===== src/rtl/barrett_pkg.sv =====
// Shared constants and elaboration-time helpers for the Barrett reducers.
package barrett_pkg;

  localparam int Q_DEFAULT = 383;
  localparam int K_DEFAULT = 9;

  // Smallest r with 2^r >= v; used to confirm K matches the modulus width.
  function automatic int clog2(input longint v);
    int     r;
    longint x;
    r = 0;
    x = 1;
    while (x < v) begin
      x = x << 1;
      r = r + 1;
    end
    return r;
  endfunction

  // Barrett constant floor(2^(2k) / q).
  function automatic longint barrett_mu(input longint q, input int k);
    return (longint'(1) << (2 * k)) / q;
  endfunction

endpackage


===== src/rtl/barrett_cond_sub.sv =====
// Two-step conditional subtract: maps x in [0, 3Q) to x mod Q.
// Purely combinational so modular adders can reuse it as a final fold.
module barrett_cond_sub
  #(parameter int Q = 383,
    parameter int W = 11)
  (input  logic [W-1:0] x,
   output logic [W-1:0] y);

  localparam logic [W-1:0] Q1 = W'(Q);
  localparam logic [W-1:0] Q2 = W'(2 * Q);

  // Subtract 2Q or Q depending on which range x falls in.
  always_comb begin
    y = x;
    if (x >= Q2) begin
      y = x - Q2;
    end else if (x >= Q1) begin
      y = x - Q1;
    end
  end

endmodule


===== src/rtl/barrett_reduce_pipe.sv =====
// Three-stage pipelined Barrett reducer: dout_r = din_a mod Q, fully reduced.
//
// Handshake: a beat is taken on a rising edge when in_valid && in_ready and
// handed off when out_valid && out_ready. The whole pipe shares one enable,
// advance = !(out_valid && !out_ready); in_ready is that enable, so a stalled
// output freezes every stage (bubbles are not squeezed) and a consume and an
// accept can happen on the same edge.
module barrett_reduce_pipe
  import barrett_pkg::*;
  #(parameter int Q     = Q_DEFAULT,
    parameter int K     = K_DEFAULT,
    parameter int TAG_W = 4)
  (input  logic             clk,
   input  logic             rst_n,
   input  logic             in_valid,
   output logic             in_ready,
   input  logic [2*K-1:0]   din_a,
   input  logic [TAG_W-1:0] in_tag,
   output logic             out_valid,
   input  logic             out_ready,
   output logic [K-1:0]     dout_r,
   output logic [TAG_W-1:0] out_tag);

  localparam longint       MU_L = barrett_mu(Q, K);
  localparam logic [K:0]   MU   = (K+1)'(MU_L);
  localparam logic [K+1:0] Q_X  = (K+2)'(Q);

  if (K != clog2(Q)) begin : g_k_check
    $error("barrett_reduce_pipe: K must equal clog2(Q)");
  end
  if ((Q & (Q - 1)) == 0) begin : g_q_check
    $error("barrett_reduce_pipe: Q must not be a power of two");
  end

  logic advance;

  // S1 state. Only the low K+2 bits of the operand are kept: r < 3Q < 2^(K+2),
  // so a - t*Q is exact modulo 2^(K+2).
  logic             s1_valid;
  logic [K:0]       s1_t;
  logic [K+1:0]     s1_a;
  logic [TAG_W-1:0] s1_tag;

  logic             s2_valid;
  logic [K+1:0]     s2_r;
  logic [TAG_W-1:0] s2_tag;

  logic [2*K:0]     prod;
  logic [K:0]       t_next;
  logic [K+1:0]     tq_lo;
  logic [K+1:0]     r_next;
  logic [K+1:0]     red;

  assign advance  = !(out_valid && !out_ready);
  assign in_ready = advance;

  // Quotient estimate t = ((a >> K) * MU) >> K on the full-width product.
  always_comb begin
    prod   = {{(K+1){1'b0}}, din_a[2*K-1:K]} * {{K{1'b0}}, MU};
    t_next = (K+1)'(prod >> K);
  end

  // Remainder estimate r = a - t*Q, kept in K+2 bits.
  always_comb begin
    tq_lo  = {1'b0, s1_t} * Q_X;
    r_next = s1_a - tq_lo;
  end

  barrett_cond_sub #(.Q(Q), .W(K+2)) u_cond_sub (
    .x (s2_r),
    .y (red)
  );

  // Stage 1: capture quotient estimate, low operand bits and tag.
  always_ff @(posedge clk or negedge rst_n) begin
    if (!rst_n) begin
      s1_valid <= 1'b0;
      s1_t     <= '0;
      s1_a     <= '0;
      s1_tag   <= '0;
    end else if (advance) begin
      s1_valid <= in_valid;
      s1_t     <= t_next;
      s1_a     <= din_a[K+1:0];
      s1_tag   <= in_tag;
    end
  end

  // Stage 2: capture the partially reduced remainder.
  always_ff @(posedge clk or negedge rst_n) begin
    if (!rst_n) begin
      s2_valid <= 1'b0;
      s2_r     <= '0;
      s2_tag   <= '0;
    end else if (advance) begin
      s2_valid <= s1_valid;
      s2_r     <= r_next;
      s2_tag   <= s1_tag;
    end
  end

  // Stage 3: capture the fully reduced result; holds while stalled.
  always_ff @(posedge clk or negedge rst_n) begin
    if (!rst_n) begin
      out_valid <= 1'b0;
      dout_r    <= '0;
      out_tag   <= '0;
    end else if (advance) begin
      out_valid <= s2_valid;
      dout_r    <= K'(red);
      out_tag   <= s2_tag;
    end
  end

endmodule


===== config.mk =====
export PLATFORM = ihp-sg13g2
export DESIGN_NAME = barrett_reduce_pipe
export DESIGN_NICKNAME = d
export VERILOG_FILES = /design/src/rtl/barrett_pkg.sv /design/src/rtl/barrett_cond_sub.sv /design/src/rtl/barrett_reduce_pipe.sv
export SDC_FILE = /design/constraint.sdc
export NUM_CORES = 1
export LEC_CHECK = 0
export BUFFER_PORTS_ARGS = -buffer_cell sg13g2_buf_2
export CORE_ASPECT_RATIO = 1.75
export CORE_MARGIN = 22
export CORE_UTILIZATION = 29
export DETAILED_ROUTE_END_ITERATION = 8
export HOLD_SLACK_MARGIN = 0.15
export PLACE_DENSITY = 0.53
export SLEW_MARGIN = 20
export SYNTH_ARGS = -nofsm -noshare
export SYNTH_HDL_FRONTEND = slang
export SYNTH_HIERARCHICAL = 1
export SYNTH_SLANG_ARGS = --single-unit

===== constraint.sdc =====
create_clock -name clk -period 6.2 [get_ports clk]
set_input_delay 1.86 -clock clk [delete_from_list [all_inputs] [get_ports clk]]
set_output_delay 1.86 -clock clk [all_outputs]
set_load 0.02 [all_outputs]

==> impl_results.md, run 1 <==
- Hold Path Class: register to register
- GRT Total Usage: 5.58%
- Cts hold-fix bufs: 0
- Ant diodes: 0
- Mapped Area: 0.0122 mm^2
- Max-cap check violation count: 0
- Worst path required time: 4.34 ns
- Share of cells above drive strength 1: 6.05%
- Register area: 0.00274 mm^2
- Max-fanout violation count: 0
- Total congestion overflow: 0
- Setup TNS: 0 ns
- Routed WL: 26000 um
- Clock buffer depth: 2
- RSZ-0062 raised after global routing: false
- Final min period: 4.37 ns
- Status: completed
- Largest net degree at the start of global routing: 9
- Slew margin rel.: 79.0%
- Final Worst Setup Slack: 1.83 ns
- DR vias: 6798
- Die W: 199 um
- Max-slew violations: 0
- Final Hold Viols: 0
- Synthesis Warnings: 4
- Global-route wire length before repair: 41500 um
- Routed WL per cell: 25.8 um
- Net count after synthesis: 999
- I/O pins: 41
- Post-DP HPWL: 21400 um
- CP max FO: 6
- Fillers: 2919
- IO buf count: 40
- Setup Skew: 0.00437 ns
- Detailed Routing Iterations Pass 1: 5
- CTS clk-pin slew, worst paths: 0.03 ns
- PostCTS Resize Cnt: 0
- Vias per cell: 6.74
- Post-CTS setup buffers: 0
- Arrival time worst endpoint: 2.51 ns
- Die outline area: 0.0628 mm^2
- Multi-input logic area: 0.00829 mm^2
- Crit Path Category: input port to output pin
- Post-Place Cells: 1000
- H-tree depth: 3
- Fin crit share: 70.4%
- Achievable Freq: 229 MHz
- Cells after Synth: 973
- Remaining DRCs: 0
- NumNets Final: 1037
- CTS buffer count: 9
- Well Taps: 0
- Slew @ Worst Pin: 0.527 ns
- Startpoint Class: input port
- # rows: 71
- Synth Area per Inst: 12.5 um^2
- Routability-driven placement congestion ratio: 0.491
- Detail Route Antenna Nets: 0
- Initial cell density of the core: 29.4%
- Area delta synth->final: 1.49%
- Core area: 0.0415 mm^2
- CTS root buf: buf_8
- Sink Count: 56
- Finish-stage setup viols: 0
- Layout Cells excl Fill: 1009
- Vias in the first global route: 6495
- TritonCTS clock tree: done
- Clock Latency Late Sink: 0.18 ns
- 1st-iter DRT viols: 449
- Setup crit end kind: output pin
- Setup WS pre-CTS: 1.80 ns
- Die Height: 315 um
- Initial antenna violation count: 0
-- state kept, by name, summed over array words and instances, names as in the netlist --
name       count
s1_valid       1
out_valid      1
s2_valid       1
s2_tag         4
s1_t          10
s1_tag         4
dout_r         9
s1_a          11
s2_r          11
out_tag        4
-- cells in the final DEF (no fill, tap or decap), types with 30 or more instances in the layout --
master    count
mux2_1       42
nand3_1      42
nand2_1      75
xnor2_1      81
buf_1        85
a22oi_1      33
o21ai_1     102
inv_1        30
nor2_1       93
dfrbpq_1     56
a21oi_1      69
buf_2        40
-- cell type report --
class,instances,area share [%]
repair buffers,125,7.91
multi-input cells,789,66.9
clock buffers,9,1.71
inverters,30,1.32
flip-flops and latches,56,22.1
-- path summary, 6_finish.rpt --
check / start / slack [ns] / depth (start not counted) / to
min reg2reg: s2_valid / 0.28 / 1 / out_valid
max reg2reg: s1_t[5] / 3.07 / 14 / s2_r[10]
max in group asynchronous: rst_n / 3.70 / 3 / s2_tag[0]
max: out_ready / 1.83 / 5 / in_ready
min: s2_valid / 0.28 / 1 / out_valid
min in group asynchronous: rst_n / 1.94 / 1 / s1_a[1]
-- through the flow --
step / hold slack, ns / util (%) / cell area (um^2)
2_1_floorplan: 0.263 / - / 12200
3_3_place_gp: 0.268 / 29.4 / 12200
3_5_place_dp: 0.278 / 29.4 / 12200
4_1_cts: 0.280 / 29.9 / 12400
5_1_grt: 0.300 / 29.9 / 12400
6_report: 0.280 / 29.9 / 12400
-- critical path: stages --
cell and delay [ns]:
buf_2 0.06, nor2b_1 0.13, inv_1 0.13, buf_1 0.19
buf_2 0.14
-- per-layer routing --
layer   GRT usage, %  wire, um
Metal4         0.481      1540
Metal5             0         0
Metal2          16.0     15100
Metal3          6.91      9390
Power of run 1 is left out: the tool's default activity adds up to more than one toggle a clock period on the data nets, which glitch-free logic cannot reach.
==> run 2: changes to the inputs <==
--- a/config.mk
+++ b/config.mk
@@ -5,13 +5,14 @@
 export SDC_FILE = /design/constraint.sdc
 export NUM_CORES = 1
 export LEC_CHECK = 0
+export ABC_AREA = 1
 export BUFFER_PORTS_ARGS = -buffer_cell sg13g2_buf_2
 export CORE_ASPECT_RATIO = 1.75
 export CORE_MARGIN = 22
 export CORE_UTILIZATION = 29
 export DETAILED_ROUTE_END_ITERATION = 8
 export HOLD_SLACK_MARGIN = 0.15
-export PLACE_DENSITY = 0.53
+export PLACE_DENSITY = 0.55
 export SLEW_MARGIN = 20
 export SYNTH_ARGS = -nofsm -noshare
 export SYNTH_HDL_FRONTEND = slang
==> constraint.sdc (replaced) <==
create_clock -name clk -period 3.7 [get_ports clk]
set_input_delay 1.11 -clock clk [delete_from_list [all_inputs] [get_ports clk]]
set_output_delay 1.11 -clock clk [all_outputs]
set_load 0.02 [all_outputs]
==> run 2 against run 1 <==
  * Global-route usage shrank 1.3 points
  * Critical path depth grew 16
  * Via count shrank 39%
  * Critical endpoint is now s1_t[7]
  * Clock-buffer cell count is the same
  * Die area shrank 20%
  * Non-clock buffer count shrank 60
  * Area after synthesis shrank 24%
  * Highest routed layer unchanged
  * Worst hold slack gained 0.020 ns
==> impl_results.md, run 2 <==
- Status: completed (unchanged)
- Hold WS: 0.300 ns (was 0.280 ns)
- Arrival time worst endpoint: 3.07 ns (was 2.51 ns)
- Total congestion overflow: 0 (unchanged)
- Capturing point of the worst reg2reg path: s2_r[10] (unchanged)
- Detail Route Antenna Nets: 0 (unchanged)
- Post-DP HPWL: 12800 um (was 21400 um)
- DR vias: 4157 (was 6798)
- Setup WS pre-CTS: 0.501 ns (was 1.80 ns)
- # rows: 62 (was 71)
- Share of cells above drive strength 1: 11.4% (was 6.05%)
- Slew margin rel.: 90.2% (was 79.0%)
- 1st-iter DRT viols: 147 (was 449)
- Max-slew violations: 0 (unchanged)
- Ant diodes: 0 (unchanged)
- Crit Path Category: input port to register (was input port to output pin)
- Vias in the first global route: 4179 (was 6495)
- Core area: 0.0316 mm^2 (was 0.0415 mm^2)
- CTS buffer count: 9 (unchanged)
- Synthesis Warnings: 4 (unchanged)
- Remaining DRCs: 0 (unchanged)
- Slew @ Worst Pin: 0.246 ns (was 0.527 ns)
- Reg2reg start: s1_t[0] (was s1_t[5])
- Global-route wire length before repair: 24700 um (was 41500 um)
- CTS clk-pin slew, worst paths: 0.03 ns (about the same)
- I/O pins: 41 (unchanged)
- TritonCTS clock tree: done (unchanged)
- Routed WL per cell: 19.7 um (was 25.8 um)
- Post-CTS setup buffers: 0 (unchanged)
- PostCTS Resize Cnt: 0 (unchanged)
- Startpoint Class: input port (unchanged)
- Mapped Area: 0.00925 mm^2 (was 0.0122 mm^2)
- GRT Total Usage: 4.24% (was 5.58%)
- CTS root buf: buf_8 (unchanged)
- Finish-stage setup viols: 0 (unchanged)
- Final Worst Setup Slack: 0.692 ns (was 1.83 ns)
- Cts hold-fix bufs: 0 (unchanged)
- Clock buffer depth: 2 (unchanged)
- H-tree depth: 3 (unchanged)
- Most frequent cells in the layout: nand2_1, xnor2_1, nor2_1 (was o21ai_1, nor2_1, buf_1)
- Sink Count: 56 (unchanged)
- Final instance area: 0.00971 mm^2 (was 0.0124 mm^2)
- Achievable Freq: 332 MHz
- Max-fanout violation count: 0 (unchanged)
- Setup crit end kind: register (was output pin)
- Detailed Routing Iterations Pass 1: 4 (was 5)
- Die outline area: 0.0502 mm^2 (was 0.0628 mm^2)
- Worst path required time: 3.76 ns (was 4.34 ns)
- Setup Skew: 0.00342 ns (was 0.00437 ns)
- CP max FO: 5 (was 6)
- Die Height: 280 um (was 315 um)
- CP Capture Point: s1_t[7] (was in_ready)
- Routed WL: 15000 um (was 26000 um)
- Post-DP Area: 0.00950 mm^2 (was 0.0122 mm^2)
- Initial antenna violation count: 0 (unchanged)
- Setup TNS: 0 ns (unchanged)
- Cells after Synth: 711 (was 973)
- Vias per cell: 5.46 (was 6.74)
- Net count after synthesis: 737 (was 999)
- Die W: 179 um (was 199 um)
- Critical path launch point: din_a[10] (was out_ready)
- Fin crit share: 81.3%
- NumNets Final: 789 (was 1037)
- Routability-driven placement congestion ratio: 0.475 (was 0.491)
- Well Taps: 0 (unchanged)
- Fillers: 2198 (was 2919)
- Regs by FF count: s1_a x11, s2_r x11, s1_t x10 (unchanged)
- Worst Reg-to-Reg Cells: 27 (was 14)
- IO buf count: 40 (unchanged)
- Area delta synth->final: 4.94% (was 1.49%)
- Final min period: 3.01 ns
- RSZ-0062 raised after global routing: false (unchanged)
- Clock Latency Late Sink: 0.18 ns (about the same)
- Synth Area per Inst: 13.0 um^2 (was 12.5 um^2)
- Max-cap check violation count: 0 (unchanged)
- Reg2reg setup slack: 1.24 ns (was 3.07 ns)
- Largest net degree at the start of global routing: 9 (unchanged)
- Most common cell after layout, fill and taps aside: nand2_1 (was o21ai_1)
- Initial cell density of the core: 29.3% (was 29.4%)
- Hold Path Class: register to register (unchanged)
- Final Hold Viols: 0 (unchanged)
==> run 2: cell count changes in the layout (fill, tap and decap cells not counted), moves of 26 or more <==
| cell | previous run | this run |
|---|---|---|
| nor3_1 | 29 | 3 |
| a22oi_1 | 33 | 2 |
| buf_1 | 85 | 25 |
| inv_1 | 30 | 65 |
| o21ai_1 | 102 | 27 |
| nand2_1 | 75 | 118 |
==> run 2: how the worst min path moves through the flow <==
stage | slack, ns | cells past startpoint | endpoint | start
floorplan | 0.27 | 2 | out_valid | s2_valid
global placement | 0.29 | 2 | out_valid | s2_valid
detailed placement | 0.29 | 2 | out_valid | s2_valid
CTS | 0.30 | 2 | out_valid | s2_valid
global route | 0.32 | 1 | s2_tag[2] | s1_tag[2]
finish | 0.30 | 2 | out_valid | s2_valid
==> run 2: per-layer routing <==
layer	vias to the layer above	routed length (um)	global-route usage, %
Metal1	2390	-	-
Metal4	0	409	0
Metal5	-	0	0
Metal3	45	5510	5.68
Metal2	1722	9100	12.0
==> run 2: area by class of cell <==
type | instances | area (um^2) | share of cell area (%)
clock buffer | 9 | 212 | 2.19
inverter | 69 | 386 | 3.98
timing repair buffer | 65 | 544 | 5.61
multi-input combinational | 562 | 5820 | 60.0
sequential | 56 | 2740 | 28.3
==> run 2: worst max-delay path: stages <==
cell	delay, ns
buf_2	0.08
nand2_1	0.15
nand2_1	0.08
nor2b_1	0.12
xnor2_1	0.12
xnor2_1	0.13
xnor2_1	0.14
xnor2_1	0.20
xor2_1	0.11
nand2b_1	0.07
inv_1	0.06
nor2b_2	0.09
nand2_2	0.06
o21ai_1	0.11
nand3b_1	0.14
nand2_2	0.07
nand2b_2	0.06
nand2_1	0.04
nand2_1	0.05
nand3_1	0.05
nand2_1	0.04
==> run 2: per-stage QoR <==
step	std cells	utilization, %
5_1_grt	761	30.7
6_report	761	30.7
3_5_place_dp	752	30.0
2_1_floorplan	711	-
3_3_place_gp	752	30.0
4_1_cts	761	30.7
Power of run 2 is left out for the same reason.
